## config.mk

```make
export PLATFORM = asap7
export DESIGN_NAME = ddr_access_arbiter
export DESIGN_NICKNAME = d
export VERILOG_FILES = /design/src/rtl/ap_ddr_pkg.sv /design/src/rtl/ddr_access_arbiter_rr_select.sv /design/src/rtl/ddr_access_arbiter.sv
export SDC_FILE = /design/constraint.sdc
export NUM_CORES = 1
export LEC_CHECK = 0
export ABC_AREA = 1
export BUFFER_PORTS_ARGS = -buffer_cell BUFx2_ASAP7_75t_R
export CAP_MARGIN = 10
export CORE_ASPECT_RATIO = 0.7
export CORE_MARGIN = 1.2
export CORE_UTILIZATION = 50
export CORNER = WC
export CTS_BUF_LIST = BUFx8_ASAP7_75t_R
export DETAILED_ROUTE_END_ITERATION = 6
export GPL_ROUTABILITY_DRIVEN = 0
export GPL_TIMING_DRIVEN = 0
export HOLD_SLACK_MARGIN = 12.0
export PLACE_DENSITY = 0.84
export REMOVE_ABC_BUFFERS = 1
export SYNTH_ARGS = -nofsm -noshare
export SYNTH_HDL_FRONTEND = slang
export SYNTH_SLANG_ARGS = --single-unit
```

## constraint.sdc

```tcl
# times in ps, capacitances in fF
create_clock -name clk -period 530 [get_ports clk]
set_input_delay 106 -clock clk [delete_from_list [all_inputs] [get_ports clk]]
set_output_delay 106 -clock clk [all_outputs]
set_load 2 [all_outputs]
```

## src/rtl/ap_ddr_pkg.sv

```systemverilog
// Shared definitions for the AP DDR access arbiter: FSM encoding, client
// indices and default DDR command widths.
package ap_ddr_pkg;

  localparam int DDR_ADDR_WIDTH_DEF  = 28;
  localparam int BURST_LEN_WIDTH_DEF = 10;
  localparam int N_RD_DEF            = 3;

  // Read client indices into the rd_* vectors
  localparam int CL_INSTR = 0;
  localparam int CL_DATA  = 1;
  localparam int CL_JMP   = 2;

  typedef logic [2:0] arb_state_t;

  localparam logic [2:0] ST_IDLE  = 3'd0;
  localparam logic [2:0] ST_GRANT = 3'd1;
  localparam logic [2:0] ST_CMD   = 3'd2;
  localparam logic [2:0] ST_BURST = 3'd3;
  localparam logic [2:0] ST_DONE  = 3'd4;

endpackage

```

## src/rtl/ddr_access_arbiter_rr_select.sv

```systemverilog
// Combinational rotating-priority picker: the first requester at or after
// ptr (wrapping) wins. With ptr tied to 0 it degenerates to fixed priority.
module rr_select #(
  parameter int N     = 3,
  parameter int PTR_W = 2
) (
  input  logic [N-1:0]     req,
  input  logic [PTR_W-1:0] ptr,
  output logic [N-1:0]     grant
);

  logic found_s;

  // Scan offsets from ptr upward, locking onto the first active request
  always_comb begin
    grant   = '0;
    found_s = 1'b0;
    for (int i = 0; i < N; i++) begin
      for (int j = 0; j < N; j++) begin
        grant[j] = grant[j] | (~found_s & req[j] & (j == ((int'(ptr) + i) % N)));
        found_s  = |grant;
      end
    end
  end

endmodule

```

## src/rtl/ddr_access_arbiter.sv

```systemverilog
// Serialises store and read clients onto the single DDR burst interface.
// Build option: ARB_ROUND_ROBIN_EN selects round-robin among read clients
// (default build is fixed priority, lowest index first).
module ddr_access_arbiter
  import ap_ddr_pkg::*;
#(
  parameter int DDR_ADDR_WIDTH  = DDR_ADDR_WIDTH_DEF,
  parameter int BURST_LEN_WIDTH = BURST_LEN_WIDTH_DEF,
  parameter int N_RD            = N_RD_DEF
) (
  input  logic                            clk,
  input  logic                            rst,
  input  logic [N_RD-1:0]                 rd_req,
  input  logic [N_RD*DDR_ADDR_WIDTH-1:0]  rd_addr,
  input  logic [N_RD*BURST_LEN_WIDTH-1:0] rd_len,
  input  logic                            wr_req,
  input  logic [DDR_ADDR_WIDTH-1:0]       wr_addr,
  input  logic [BURST_LEN_WIDTH-1:0]      wr_len,
  output logic [N_RD-1:0]                 rd_grant,
  output logic [N_RD-1:0]                 rd_done,
  output logic [N_RD-1:0]                 rd_valid,
  output logic                            wr_grant,
  output logic                            wr_done,
  output logic                            wr_data_req,
  output logic                            mem_rd_req,
  output logic                            mem_wr_req,
  output logic [DDR_ADDR_WIDTH-1:0]       mem_addr,
  output logic [BURST_LEN_WIDTH-1:0]      mem_len,
  input  logic                            mem_ack,
  input  logic                            mem_rd_valid,
  input  logic                            mem_wr_data_req,
  input  logic                            mem_done
);

  localparam int PTR_W = (N_RD > 1) ? $clog2(N_RD) : 1;

  arb_state_t                 state_r;
  arb_state_t                 state_nxt_s;
  logic [N_RD-1:0]            rd_pick_s;
  logic [PTR_W-1:0]           ptr_s;
  logic [DDR_ADDR_WIDTH-1:0]  pick_addr_s;
  logic [BURST_LEN_WIDTH-1:0] pick_len_s;
  logic                       done_enter_s;

  logic [N_RD-1:0]            rd_sel_r;
  logic                       wr_sel_r;
  logic [DDR_ADDR_WIDTH-1:0]  addr_r;
  logic [BURST_LEN_WIDTH-1:0] len_r;
  logic [N_RD-1:0]            rd_grant_r;
  logic                       wr_grant_r;
  logic [N_RD-1:0]            rd_done_r;
  logic                       wr_done_r;
  logic                       mem_rd_req_r;
  logic                       mem_wr_req_r;
  logic [DDR_ADDR_WIDTH-1:0]  mem_addr_r;
  logic [BURST_LEN_WIDTH-1:0] mem_len_r;

`ifdef ARB_ROUND_ROBIN_EN
  logic [PTR_W-1:0] ptr_r;
  logic [PTR_W-1:0] idx_r;
  logic [PTR_W-1:0] pick_idx_s;

  // Index of the picked read client, kept for the pointer update at DONE
  always_comb begin
    pick_idx_s = '0;
    for (int j = 0; j < N_RD; j++) begin
      pick_idx_s = pick_idx_s | (PTR_W'(j) & {PTR_W{rd_pick_s[j]}});
    end
  end

  assign ptr_s = ptr_r;
`else
  assign ptr_s = '0;
`endif

  rr_select #(
    .N     (N_RD),
    .PTR_W (PTR_W)
  ) u_rr_select (
    .req   (rd_req),
    .ptr   (ptr_s),
    .grant (rd_pick_s)
  );

  // One-hot mux of the picked read client's address and length
  always_comb begin
    pick_addr_s = '0;
    pick_len_s  = '0;
    for (int j = 0; j < N_RD; j++) begin
      pick_addr_s = pick_addr_s | (rd_addr[j*DDR_ADDR_WIDTH +: DDR_ADDR_WIDTH] & {DDR_ADDR_WIDTH{rd_pick_s[j]}});
      pick_len_s  = pick_len_s  | (rd_len[j*BURST_LEN_WIDTH +: BURST_LEN_WIDTH] & {BURST_LEN_WIDTH{rd_pick_s[j]}});
    end
  end

  // Next-state decode; mem_ack / mem_done only matter in their own state
  always_comb begin
    state_nxt_s = ST_IDLE;
    case (state_r)
      ST_IDLE: begin
        if (wr_req || (|rd_req)) state_nxt_s = ST_GRANT;
        else                     state_nxt_s = ST_IDLE;
      end
      ST_GRANT: begin
        if (len_r == '0) state_nxt_s = ST_DONE;
        else             state_nxt_s = ST_CMD;
      end
      ST_CMD: begin
        if (mem_ack) state_nxt_s = ST_BURST;
        else         state_nxt_s = ST_CMD;
      end
      ST_BURST: begin
        if (mem_done) state_nxt_s = ST_DONE;
        else          state_nxt_s = ST_BURST;
      end
      ST_DONE:  state_nxt_s = ST_IDLE;
      default:  state_nxt_s = ST_IDLE;
    endcase
  end

  assign done_enter_s = ((state_r == ST_GRANT) && (len_r == '0)) ||
                        ((state_r == ST_BURST) && mem_done);

  // FSM state, client selection and registered command/handshake outputs
  always_ff @(posedge clk) begin
    if (!rst) begin
      state_r      <= ST_IDLE;
      rd_sel_r     <= '0;
      wr_sel_r     <= 1'b0;
      addr_r       <= '0;
      len_r        <= '0;
      rd_grant_r   <= '0;
      wr_grant_r   <= 1'b0;
      rd_done_r    <= '0;
      wr_done_r    <= 1'b0;
      mem_rd_req_r <= 1'b0;
      mem_wr_req_r <= 1'b0;
      mem_addr_r   <= '0;
      mem_len_r    <= '0;
`ifdef ARB_ROUND_ROBIN_EN
      ptr_r        <= '0;
      idx_r        <= '0;
`endif
    end else begin
      state_r   <= state_nxt_s;
      rd_done_r <= '0;
      wr_done_r <= 1'b0;
      if (done_enter_s) begin
        rd_grant_r <= '0;
        wr_grant_r <= 1'b0;
        rd_done_r  <= rd_sel_r;
        wr_done_r  <= wr_sel_r;
      end
      case (state_r)
        ST_IDLE: begin
          // Store wins over reads so write-back lands before any refill
          if (wr_req) begin
            wr_sel_r   <= 1'b1;
            wr_grant_r <= 1'b1;
            addr_r     <= wr_addr;
            len_r      <= wr_len;
          end else if (|rd_req) begin
            rd_sel_r   <= rd_pick_s;
            rd_grant_r <= rd_pick_s;
            addr_r     <= pick_addr_s;
            len_r      <= pick_len_s;
`ifdef ARB_ROUND_ROBIN_EN
            idx_r      <= pick_idx_s;
`endif
          end
        end
        ST_GRANT: begin
          if (len_r != '0) begin
            mem_rd_req_r <= |rd_sel_r;
            mem_wr_req_r <= wr_sel_r;
            mem_addr_r   <= addr_r;
            mem_len_r    <= len_r;
          end
        end
        ST_CMD: begin
          if (mem_ack) begin
            mem_rd_req_r <= 1'b0;
            mem_wr_req_r <= 1'b0;
          end
        end
        ST_DONE: begin
          rd_sel_r   <= '0;
          wr_sel_r   <= 1'b0;
          mem_addr_r <= '0;
          mem_len_r  <= '0;
`ifdef ARB_ROUND_ROBIN_EN
          if (|rd_sel_r) begin
            if (idx_r == PTR_W'(N_RD - 1)) ptr_r <= '0;
            else                           ptr_r <= idx_r + PTR_W'(1);
          end
`endif
        end
        default: begin
        end
      endcase
    end
  end

  assign rd_grant   = rd_grant_r;
  assign wr_grant   = wr_grant_r;
  assign rd_done    = rd_done_r;
  assign wr_done    = wr_done_r;
  assign mem_rd_req = mem_rd_req_r;
  assign mem_wr_req = mem_wr_req_r;
  assign mem_addr   = mem_addr_r;
  assign mem_len    = mem_len_r;

  // Burst strobes pass straight through to the granted client only
  assign rd_valid    = ((state_r == ST_BURST) && mem_rd_valid) ? rd_grant_r : '0;
  assign wr_data_req = (state_r == ST_BURST) & mem_wr_data_req & wr_grant_r;

endmodule

```

==> results.txt, run 1 <==
----------------------------------------------------
[Die]
  Area of the core ... around 150 um^2
  Starting utilization of the core area ... 0.514
  Top-Level Pins ... 214
  DIE AREA ... 214 um^2
  Rows ... 37
  Horizontal extent of the die ... between 15 and 20 um
  Die Ht ... 12.6 um

[Power]
  Sw frac ... 0.366
  Combinational share of power ... 0.471
  Peak supply drop ... 2840 uV
  Cell-internal power ... 476 uW
  Total power divided by cell area ... 7930 nW/um^2
  Clock share of power ... 0.139
  Pleak ... 1170 nW
  Power after layout ... 752 uW
  Psw ... approximately 280 uW
  Sequential fraction of design power ... 0.390

[Clock network]
  Maximum level of the CTS H-tree ... 3
  Clk Latency, worst-skew pair ... just under 80 ps
  Max Buffers Root-to-Sink ... 2
  TritonCTS clock tree ... built
  Number of clock buffers inserted by TritonCTS ... 9
  Buffer type at the clock tree root ... BUFx8
  Num Clock Sinks ... a little over 90
  Clk pin slew, worst setup/hold paths ... 25 ps

[Timing]
  Max-slew violation count ... 0
  Transition at the pin with the smallest max-transition slack ... 225 ps
  Worst relative slew slack ... 0.295
  Final hold violations ... 0
  Worst Hold Slack ... 61.5 ps
  Final setup fails ... 0
  Time the final worst path needs with I/O delays and setup ... 507 ps
  Share of the clock period used by the worst path after layout ... 0.956
  Worst-case clock skew ... around 4.1 ps
  Final critical-path setup slack ... between 20 and 25 ps
  RSZ-0062 raised after global routing ... false
  Maximum clock frequency ... just under 2 GHz

[Detailed routing]
  Total Routed Length ... 1870 um
  Total M4 wirelength after detailed routing ... 286 um
  Drt first pass iters ... 4
  Routed vias ... 6229
  M2 layer wirelength in the final routing ... 714 um
  Residual DRC ... 0
  Detail Route M3 WL ... around 790 um
  Number of nets with antenna violations after detailed routing ... 0
  Vias per Instance ... 7.00
  DR iter-0 viols ... 143
  Wire per inst ... 2.11 um

[Setup path]
  Max FO, Critical Path ... 50
  Delay of the slowest cell on the worst path ... 97 ps
  CP Class ... input pin to register
  Cell at the slowest stage of the critical path ... BUFx3
  Critical Path Start Type ... input pin
  Required time reported for the critical path endpoint ... 585 ps
  Type of destination of the critical path ... register
  List of cells traversed by the critical path ... BUFx3 > INVx3 > AOI21x1 > BUFx6f > INVx3 > BUFx16f > AO21x1 > AOI21x1
  Crit path DAT ... 561 ps

[Yosys]
  Yosys reg bits ... 93
  Count of warnings emitted by yosys ... 1
  Post-Synthesis Cells ... ~610
  Post-synthesis average cell area ... 0.122 um^2
  Register area share after synthesis ... 0.364
  Netlist cell types ... 24
  Netlist area before placement ... 74.6 um^2

[Final layout]
  Final antenna diode count ... 0
  Most common cell after layout, fill and taps aside ... BUFx2
  Synth-to-layout area growth ... 27.2%
  NumNets Final ... 973
  Design Area, Final ... 94.9 um^2
  Number of non-filler instances in the completed layout ... between 800 and 900
  Fraction of final layout cells sized beyond drive strength 1 ... 0.434
  Most frequent cells in the layout ... 215 x BUFx2, 93 x DFFHQNx1, 83 x AOI21x1, 76 x INVx1, 67 x AO21x1

[Job]
  Number of maximum-capacitance violations ... 0

[Place]
  Cell area reported after detailed placement ... 92.2 um^2
  Pre-CTS WS ... -144 ps
  Post-detail-place hpwl ... 1480 um
  Count of input and output buffers ... 213
  Instance count after placement with tap cells included ... 870

[Global route]
  Vias in the first global route ... 6125
  Largest net degree at the start of global routing ... 51
  GRT Resource Usage Total ... 0.105
  Total grt overflow ... 0
  Wire length of the first global-routing pass ... 2930 um

[Hold path]
  Hold WC Path Type ... input pin to register

[Outcome]
  Run status ... finished clean

----------------------------------------------------
==> sequential cells by signal (all words and copies together) (netlist names), 3 cells and up <==
register / flops
state_r: 3
mem_addr: 28
addr_r: 28
mem_len: 10
rd_sel_r: 3
len_r: 10
rd_grant: 3
rd_done: 3
==> power groups by stage <==
stage                     Sequential [mW]  Combinational (mW)  Clock (mW)
after detailed placement            0.300               0.350           0
final                               0.293               0.354       0.105
after floorplan                     0.296               0.246           0
after CTS                           0.294               0.352       0.105
after global routing                0.296               0.374       0.111
after global placement              0.298               0.323           0
==> critical path: cells and delay by family <==
family                 cells  cell delay (ps)
AOI/OAI and AO/OA          3              118
buffers and inverters      5              307
==> logic make-up (layout without fill, tap and decap cells) <==
logic type,Yosys count,after routing,synth area share
AND/OR/NAND/NOR,149,149,0.180
AO/OA/AOI/OAI,245,245,0.363
buffers and inverters,122,329,0.0932
flip-flops,93,93,0.364
==> through the flow <==
stage	utilization	TNS (ps)
floorplan	-	-11167
global placement	0.612	-36960
detailed placement	0.635	-6594
CTS	0.650	0
global route	0.654	0
finish	0.654	0
==> worst paths after layout <==
check	depth (start not counted)	slack, ps	to	startpoint
max	8	23	addr_r[0]$_SDFFE_PN0P_	wr_req
min	3	62	len_r[2]$_SDFFE_PN0P_	wr_len[2]
max reg2reg	11	33	mem_addr[8]$_SDFFE_PN0P_	len_r[2]$_SDFFE_PN0P_
min reg2reg	1	73	mem_addr[26]$_SDFFE_PN0P_	addr_r[26]$_SDFFE_PN0P_
==> layer usage <==
layer / global-route usage / vias up / part of all wire
M1: - / 2439 / -
M3: 0.186 / 464 / 0.42
M4: 0.0614 / 95 / 0.15
M2: 0.241 / 3231 / 0.38
M5: 0.0312 / 0 / 0.046
M6: 0 / 0 / 0
M7: 0 / - / 0
==> cell type report <==
type	instances	area [um^2]
repair buffers	236	19.2
multi-input cells	394	40.6
fillers	755	50.2
flip-flops and latches	93	27.1
clock buffers	10	1.75
well taps	74	2.16
inverters	77	3.79
clock inverters	6	0.292
==> Yosys cell counts <==
master	number	area (um^2)
INVx2	5	0.292
AND2x2	36	3.15
BUFx3	8	0.700
BUFx2	35	2.55
BUFx4f	1	0.117
INVx1	72	3.15
OAI21x1	19	2.22
OA211x2	2	0.233
NOR2x1	13	1.14
AND3x1	9	0.787
AOI22x1	9	1.31
DFFHQNx1	93	27.1
NAND3x1	5	0.802
OA21x2	35	3.57
AO22x1	11	1.44
OAI22x1	1	0.146
AOI21x1	83	9.68
OR4x1	2	0.204
AO21x1	67	5.86
OR3x1	5	0.437
OR2x2	27	2.36
AO221x1	18	2.62
NAND2x1	52	4.55
BUFx6f	1	0.146
==> what timing repair did <==
action,in CTS,in global routing
setup endpoints to repair,42,30
resized for setup,7,3
setup buffers,0,4
pin swaps,0,1
hold buffers,0,0
(Power assumes the default switching activity.)
==> run 2: changes to the inputs <==
CORE_ASPECT_RATIO = not set   (was 0.7)
==> run 2 against run 1 <==
Compared with the run above:
- sequential power is essentially flat
- design area rose by 0.65%
- critical path type unchanged
- critical path depth up 2
- die area is 0.43% lower
- via count down 2.9%
- largest cell class unchanged
- highest routed layer unchanged
==> results.txt, run 2 (synthesis gave the netlist of run 1 again) <==
----------------------------------------------------
[Detailed routing]
  Residual DRC ... 0 (unchanged)
  Vias per Instance ... 6.70 (-4.3%)
  Number of nets with antenna violations after detailed routing ... 0 (unchanged)
  Routed vias ... 6051 (-2.9%)
  DR iter-0 viols ... 92 (-36%)
  Wire per inst ... 1.98 um (-6.1%)
  Total Routed Length ... 1790 um (-4.7%)
  Drt first pass iters ... 4 (unchanged)

[Clock network]
  Post-CTS Setup Bufs ... 0 (unchanged)
  Maximum level of the CTS H-tree ... 3 (unchanged)
  TritonCTS clock tree ... built
  Buffer type at the clock tree root ... BUFx8
  Num Clock Sinks ... 93 (unchanged)
  Clk pin slew, worst setup/hold paths ... 27 ps (+2 ps)
  Clk Latency, worst-skew pair ... 77 ps (about the same)
  Number of buffers inserted by hold repair at cts ... 0 (unchanged)
  Max Buffers Root-to-Sink ... 2 (unchanged)
  Number of clock buffers inserted by TritonCTS ... 9 (unchanged)

[Place]
  Instance count after placement with tap cells included ... 887 (+2.0%)
  Count of input and output buffers ... 213 (unchanged)
  Cell area reported after detailed placement ... 93.1 um^2 (+1.0%)
  Post-detail-place hpwl ... 1450 um (-2.2%)

[Global route]
  Vias in the first global route ... 6176 (+0.83%)
  Largest net degree at the start of global routing ... 51 (unchanged)
  Total grt overflow ... 0 (unchanged)
  GRT M3 Usage ... 0.199 (+0.0129)
  Wire length of the first global-routing pass ... 2830 um (-3.7%)
  GR Util M2 ... 0.207 (-0.0344)
  GRT Resource Usage Total ... 0.103 (-0.00277)
  M4 routing resource usage after global routing ... 0.0445 (-0.0169)
  Highest-utilization routing layer at the global route stage ... M2

[Setup path]
  Required time reported for the critical path endpoint ... 585 ps (about the same)
  Type of destination of the critical path ... register
  Max FO, Critical Path ... 50 (unchanged)
  Critical Path Start Type ... input pin
  CP Class ... input pin to register
  Crit path DAT ... 571 ps (+9 ps)

[Final layout]
  Area occupied by registers ... 27.1 um^2 (unchanged)
  Count of fill cells added during filler insertion ... 715 (-5.3%)
  Design Area, Final ... 95.5 um^2 (+0.65%)
  Multi-input gate area ... 40.5 um^2 (-0.14%)
  Fraction of final layout cells sized beyond drive strength 1 ... 0.438 (+0.00421)
  NumNets Final ... 972 (-0.10%)
  Number of non-filler instances in the completed layout ... 903 (+1.5%)
  Synth-to-layout area growth ... 28.0%
  Most frequent cells in the layout ... 211 x BUFx2, 93 x DFFHQNx1, 83 x AOI21x1, 71 x INVx1, 67 x AO21x1
  Final antenna diode count ... 0 (unchanged)
  Most common cell after layout, fill and taps aside ... BUFx2

[Power]
  Psw ... 278 uW (+0.92%)
  Cell-internal power ... 480 uW (+1.0%)
  Pleak ... 1190 nW (+1.6%)
  Sw frac ... 0.366 (about the same)
  Peak supply drop ... 2550 uV (-10%)
  Sequential fraction of design power ... 0.386 (-0.004)
  Clock share of power ... 0.146 (+0.007)
  Total power divided by cell area ... 7950 nW/um^2 (+0.34%)
  Combinational share of power ... 0.468 (-0.003)

[Die]
  Top-Level Pins ... 214 (unchanged)
  Horizontal extent of the die ... 14.6 um (-14%)
  Rows ... 44 (+19%)
  DIE AREA ... 214 um^2 (-0.43%)
  Starting utilization of the core area ... 0.517 (+0.00275)
  Die Ht ... 14.6 um (+16%)
  Area of the core ... 144 um^2 (-0.53%)

[Timing]
  Maximum clock frequency ... 1.94 GHz (-1.8%)
  Final setup fails ... 0 (unchanged)
  Transition at the pin with the smallest max-transition slack ... 129 ps (-96.6 ps)
  RSZ-0062 raised after global routing ... false
  Final hold violations ... 0 (unchanged)
  Worst relative slew slack ... 0.597 (+0.302)
  Worst Hold Slack ... 62.4 ps (+0.888 ps)
  Worst-case clock skew ... 4.90 ps (+0.802 ps)
  Share of the clock period used by the worst path after layout ... 0.973 (+0.0174)
  Time the final worst path needs with I/O delays and setup ... 516 ps (+9.20 ps)
  Max-slew violation count ... 0 (unchanged)

[Outcome]
  Run status ... finished clean

[Job]
  Number of maximum-capacitance violations ... 0 (unchanged)

[Hold path]
  Hold WC Path Type ... input pin to register

----------------------------------------------------
[run 2: cell count changes in the layout (fill, tap and decap cells not counted), sizes merged]
cell	change
BUF	-1
CKINVDC	-1
INV	+1
[run 2: final timing paths]
| check | startpoint | endpoint | slack, ps | depth (start not counted) |
|---|---|---|---|---|
| worst max register to register | state_r[1]$_SDFF_PN0_ | len_r[9]$_SDFFE_PN0P_ | 37 | 9 |
| worst min-delay path | wr_addr[5] | addr_r[5]$_SDFFE_PN0P_ | 62 | 3 |
| worst min register to register | addr_r[5]$_SDFFE_PN0P_ | mem_addr[5]$_SDFFE_PN0P_ | 77 | 1 |
| worst max-delay path | wr_req | len_r[9]$_SDFFE_PN0P_ | 14 | 10 |
[run 2: final cells by class]
type | count | share of cell area
sequential | 93 | 0.284
clock buffer | 10 | 0.0183
tap | 88 | 0.0269
multi-input combinational | 394 | 0.424
inverter | 77 | 0.0371
clock inverter | 6 | 0.00473
timing repair buffer | 235 | 0.205
[run 2: power by group through the flow]
stage | Clock (mW) | Sequential (mW) | Combinational, mW
final | 0.111 | 0.293 | 0.356
after global routing | 0.117 | 0.296 | 0.375
after CTS | 0.111 | 0.294 | 0.359
after detailed placement | 0 | 0.300 | 0.357
after global placement | 0 | 0.298 | 0.322
after floorplan | 0 | 0.296 | 0.246
[run 2: worst max-delay path: stages]
cell	delay (ps)
BUFx6f	56
INVx5	43
BUFx10	53
AOI21x1	55
BUFx6f	49
BUFx6f	34
INVx4	31
BUFx16f	50
AO21x1	42
AOI21x1	19
[run 2: per-stage QoR]
step	utilization	setup TNS, ps	setup slack, ps	power [mW]
finish	0.662	0	14.1	0.759
global route	0.662	0	3.38	0.788
CTS	0.661	0	12.8	0.764
detailed placement	0.645	-9082	-241	0.657
global placement	0.618	-36404	-668	0.620
floorplan	-	-11167	-198	0.541
[run 2: metal layers]
layer  part of all wire  up-vias  routed length, um
M7                    0        -                  0
M6                    0        0                  0
M5                0.079        0                141
M4                 0.12      124                213
M3                 0.45      410                811
M2                 0.35     3080                619
M1                    -     2437                  -
[run 2: timing repair]
item / 4_1_cts / 5_1_grt
pin swaps: 0 / 0
endpoints found under the setup margin: 45 / 19
hold endpoints to repair: 0 / 0
resized for setup: 10 / 2
==> run 3: changes to the inputs <==
ABC_AREA = not set   (was 1)
PLACE_DENSITY = 0.83   (was 0.84)
==> run 3 against run 2 <==
Compared with the run above:
- flip-flop and latch count is the same
- hold slack improved by 9.8 ps
- non-clock buffer count shrank 12
- power is 0.92% higher
- first-iteration DRC count is 50% higher
- via count rose by 8.6%
- global-route usage increased by 0.50 points
- critical path type unchanged
- largest cell class unchanged
- largest power group unchanged
==> results.txt, run 3 <==
----------------------------------------------------
[Timing]
  Transition at the pin with the smallest max-transition slack ... 256 ps (+127 ps)
  Worst-case clock skew ... 5.42 ps (+0.514 ps)
  Time the final worst path needs with I/O delays and setup ... 519 ps (+3.38 ps)
  Max-slew violation count ... 0 (unchanged)
  Worst Hold Slack ... 72.2 ps (+9.80 ps)
  Final hold violations ... 0 (unchanged)
  Share of the clock period used by the worst path after layout ... 0.980 (+0.00639)
  Maximum clock frequency ... 1.93 GHz (-0.65%)
  Worst relative slew slack ... 0.201 (-0.396)
  Final setup fails ... 0 (unchanged)

[Global route]
  Largest net degree at the start of global routing ... 70 (+37%)
  GRT Resource Usage Total ... 0.108 (+0.00496)
  Wire length of the first global-routing pass ... 3120 um (+10%)
  Total grt overflow ... 0 (unchanged)
  Vias in the first global route ... 6317 (+2.3%)

[Yosys]
  Top cell types by occurrence after synthesis ... 96 x INVx1, 93 x DFFHQNx1, 63 x BUFx2
  Biggest area contributors in the synthesized netlist ... DFFHQNx1 34%, OA211x2 7.5%, AND2x2 5.9%
  Post-synth top flop ... DFFHQNx1
  Register area share after synthesis ... 0.344 (-0.0194)
  Proportion of netlist area held by the largest area contributor ... 0.344 (-0.0194)
  Post-Synthesis Cells ... 662 (+8.7%)
  Most common cell in the netlist ... INVx1
  Cell type contributing the most total cell area after synthesis ... DFFHQNx1
  Post-synthesis average cell area ... 0.119 um^2 (-2.8%)
  Post-synthesis async set-or-reset flop share ... 0 (unchanged)
  Netlist cell types ... 32 (+33%)
  Count of warnings emitted by yosys ... 1 (unchanged)
  Netlist area before placement ... 78.8 um^2 (+5.6%)
  Yosys reg bits ... 93 (unchanged)

[Clock network]
  Num Clock Sinks ... 93 (unchanged)
  Max Buffers Root-to-Sink ... 2 (unchanged)
  Number of buffers inserted by hold repair at cts ... 0 (unchanged)
  Number of clock buffers inserted by TritonCTS ... 9 (unchanged)
  Post-CTS Setup Bufs ... 0 (unchanged)
  Count of instances resized after the clock tree is built ... 0 (-10)
  TritonCTS clock tree ... built
  Clk Latency, worst-skew pair ... 79 ps (about the same)
  Buffer type at the clock tree root ... BUFx8
  Clk pin slew, worst setup/hold paths ... 27 ps (about the same)
  Maximum level of the CTS H-tree ... 3 (unchanged)

[Setup path]
  Delay of the slowest cell on the worst path ... 129 ps (+73 ps)
  Cell at the slowest stage of the critical path ... INVx2
  Worst R2R Path Depth ... 6 (-3)
  Crit path DAT ... 589 ps (+19 ps)
  Buffers and inverters on the worst path ... 3 (-4)
  Critical Path Start Type ... input pin
  Reg2reg setup slack ... 14 ps (-23 ps)
  Type of destination of the critical path ... register
  Required time reported for the critical path endpoint ... 600 ps (+15 ps)
  Crit Reg-Reg Startpoint ... state_r[1]$_SDFF_PN0_
  Destination of the worst register-to-register timing path ... mem_addr[17]$_SDFFE_PN0P_
  Cell family with most CP delay ... buffers and inverters
  List of cells traversed by the critical path ... BUFx2 > INVx2 > BUFx10 > OA21x2 > AO221x1 > OA211x2
  CP Class ... input pin to register
  Max FO, Critical Path ... 43 (-14%)

[Detailed routing]
  Routed vias ... 6574 (+8.6%)
  M2 layer wirelength in the final routing ... 689 um (+11%)
  Total Routed Length ... 2030 um (+14%)
  Vias per Instance ... 7.46 (+11%)
  Total M4 wirelength after detailed routing ... 332 um (+56%)
  Number of nets with antenna violations after detailed routing ... 0 (unchanged)
  Residual DRC ... 0 (unchanged)
  Detail Route M3 WL ... 899 um (+11%)
  Drt first pass iters ... 4 (unchanged)
  DR iter-0 viols ... 138 (+50%)
  Wire per inst ... 2.30 um (+16%)

[Hold path]
  Worst hold path startpoint ... addr_r[14]$_SDFFE_PN0P_
  Hold WC Path Type ... register to register
  Hold-critical path depth ... 1 (-2)
  Hold Path End ... mem_addr[14]$_SDFFE_PN0P_

[Power]
  Peak supply drop ... 2550 uV (-0.13%)
  Psw ... 269 uW (-3.3%)
  Cell-internal power ... 497 uW (+3.4%)
  Pleak ... 1130 nW (-4.9%)
  Clock share of power ... 0.146 (about the same)
  Total power divided by cell area ... 8380 nW/um^2 (+5.4%)
  Combinational share of power ... 0.455 (-0.013)
  Sw frac ... 0.350 (-0.0155)
  Sequential fraction of design power ... 0.399 (+0.013)

[Final layout]
  Fraction of final layout cells sized beyond drive strength 1 ... 0.498 (+0.0601)
  Most common cell after layout, fill and taps aside ... BUFx2
  NumNets Final ... 948 (-2.5%)
  Finished Core Util ... 0.603 (-0.0582)
  Most frequent cells in the layout ... 213 x BUFx2, 94 x INVx1, 92 x DFFHQNx1, 53 x AND2x2, 51 x OA211x2
  Final antenna diode count ... 0 (unchanged)
  Synth-to-layout area growth ... 16.0%

[Die]
  Top-Level Pins ... 214 (unchanged)
  Rows ... 45 (+2.3%)
  Area of the core ... 152 um^2 (+5.0%)
  Starting utilization of the core area ... 0.520 (+0.00320)
  Horizontal extent of the die ... 15.0 um (+2.3%)
  DIE AREA ... 224 um^2 (+4.7%)
  Die Ht ... 15.0 um (+2.3%)

[Place]
  Post-detail-place hpwl ... 1470 um (+1.7%)
  Count of input and output buffers ... 213 (unchanged)

[Job]
  Number of maximum-capacitance violations ... 0 (unchanged)

[Outcome]
  Run status ... finished clean

----------------------------------------------------
-- run 3: cell count changes in the layout (fill, tap and decap cells not counted), moves of 11 or more --
cell,delta
AND2x2,+17
AND3x1,+41
AO21x1,-26
AO32x1,+22
AOI21x1,-82
INVx1,+23
NAND2x1,-48
NOR2x1,-11
OA211x2,+49
OAI21x1,-15
OAI22x1,+19
OR2x2,-27
OR4x1,+20
-- run 3: power groups by stage --
stage	registers, mW	clock network (mW)	logic (mW)
after floorplan	0.308	0	0.247
after global placement	0.311	0	0.328
after detailed placement	0.312	0	0.347
after CTS	0.306	0.112	0.348
after global routing	0.310	0.117	0.366
final	0.306	0.112	0.349
-- run 3: layout make-up --
class / count / area (um^2)
Tap cell: 90 / 2.62
Clock buffer: 10 / 1.75
Multi-Input combinational cell: 361 / 37.9
Clock inverter: 6 / 0.467
Inverter: 98 / 4.36
Fill cell: 763 / 60.1
Timing Repair Buffer: 223 / 17.2
Sequential cell: 93 / 27.1
-- run 3: how the worst max path moves through the flow --
stage,start,slack [ps],endpoint,cells after the start
6_report,rd_req[0],11,len_r[4]$_SDFFE_PN0P_,6
5_1_grt,state_r[1]$_SDFF_PN0_,-0.6,mem_addr[17]$_SDFFE_PN0P_,6
4_1_cts,len_r[0]$_SDFFE_PN0P_,6,mem_addr[17]$_SDFFE_PN0P_,6
3_5_place_dp,rd_req[0],-63,len_r[4]$_SDFFE_PN0P_,6
3_3_place_gp,rd_req[0],-148,len_r[9]$_SDFFE_PN0P_,5
2_1_floorplan,len_r[0]$_SDFFE_PN0P_,51,mem_addr[10]$_SDFFE_PN0P_,4
-- run 3: kinds of logic (layout without fill, tap and decap cells) --
logic type / after synthesis / in the layout / share of synthesized area
xor+xnor: 1 / 1 / 0.00204
simple gates: 159 / 159 / 0.188
flops: 93 / 93 / 0.344
buf+inv: 208 / 337 / 0.175
compound gates: 201 / 201 / 0.291
-- run 3: per-stage QoR --
step	worst slack, ps	power, mW	setup TNS, ps	instances	area [um^2]
2_1_floorplan	50.9	0.555	0	552	69.3
3_3_place_gp	-148	0.639	-5996	855	87.5
3_5_place_dp	-63.2	0.659	-2353	863	88.7
4_1_cts	6.04	0.766	0	879	90.9
5_1_grt	-0.561	0.794	-0.875	881	91.4
6_report	10.7	0.766	0	881	91.4
-- run 3: routing by layer --
layer,GRT usage,vias up,part of all wire
M5,0.0386,0,0.052
M3,0.203,584,0.44
M6,0,0,0
M7,0,-,0
M4,0.0590,99,0.16
M2,0.227,3368,0.34
M1,-,2523,-
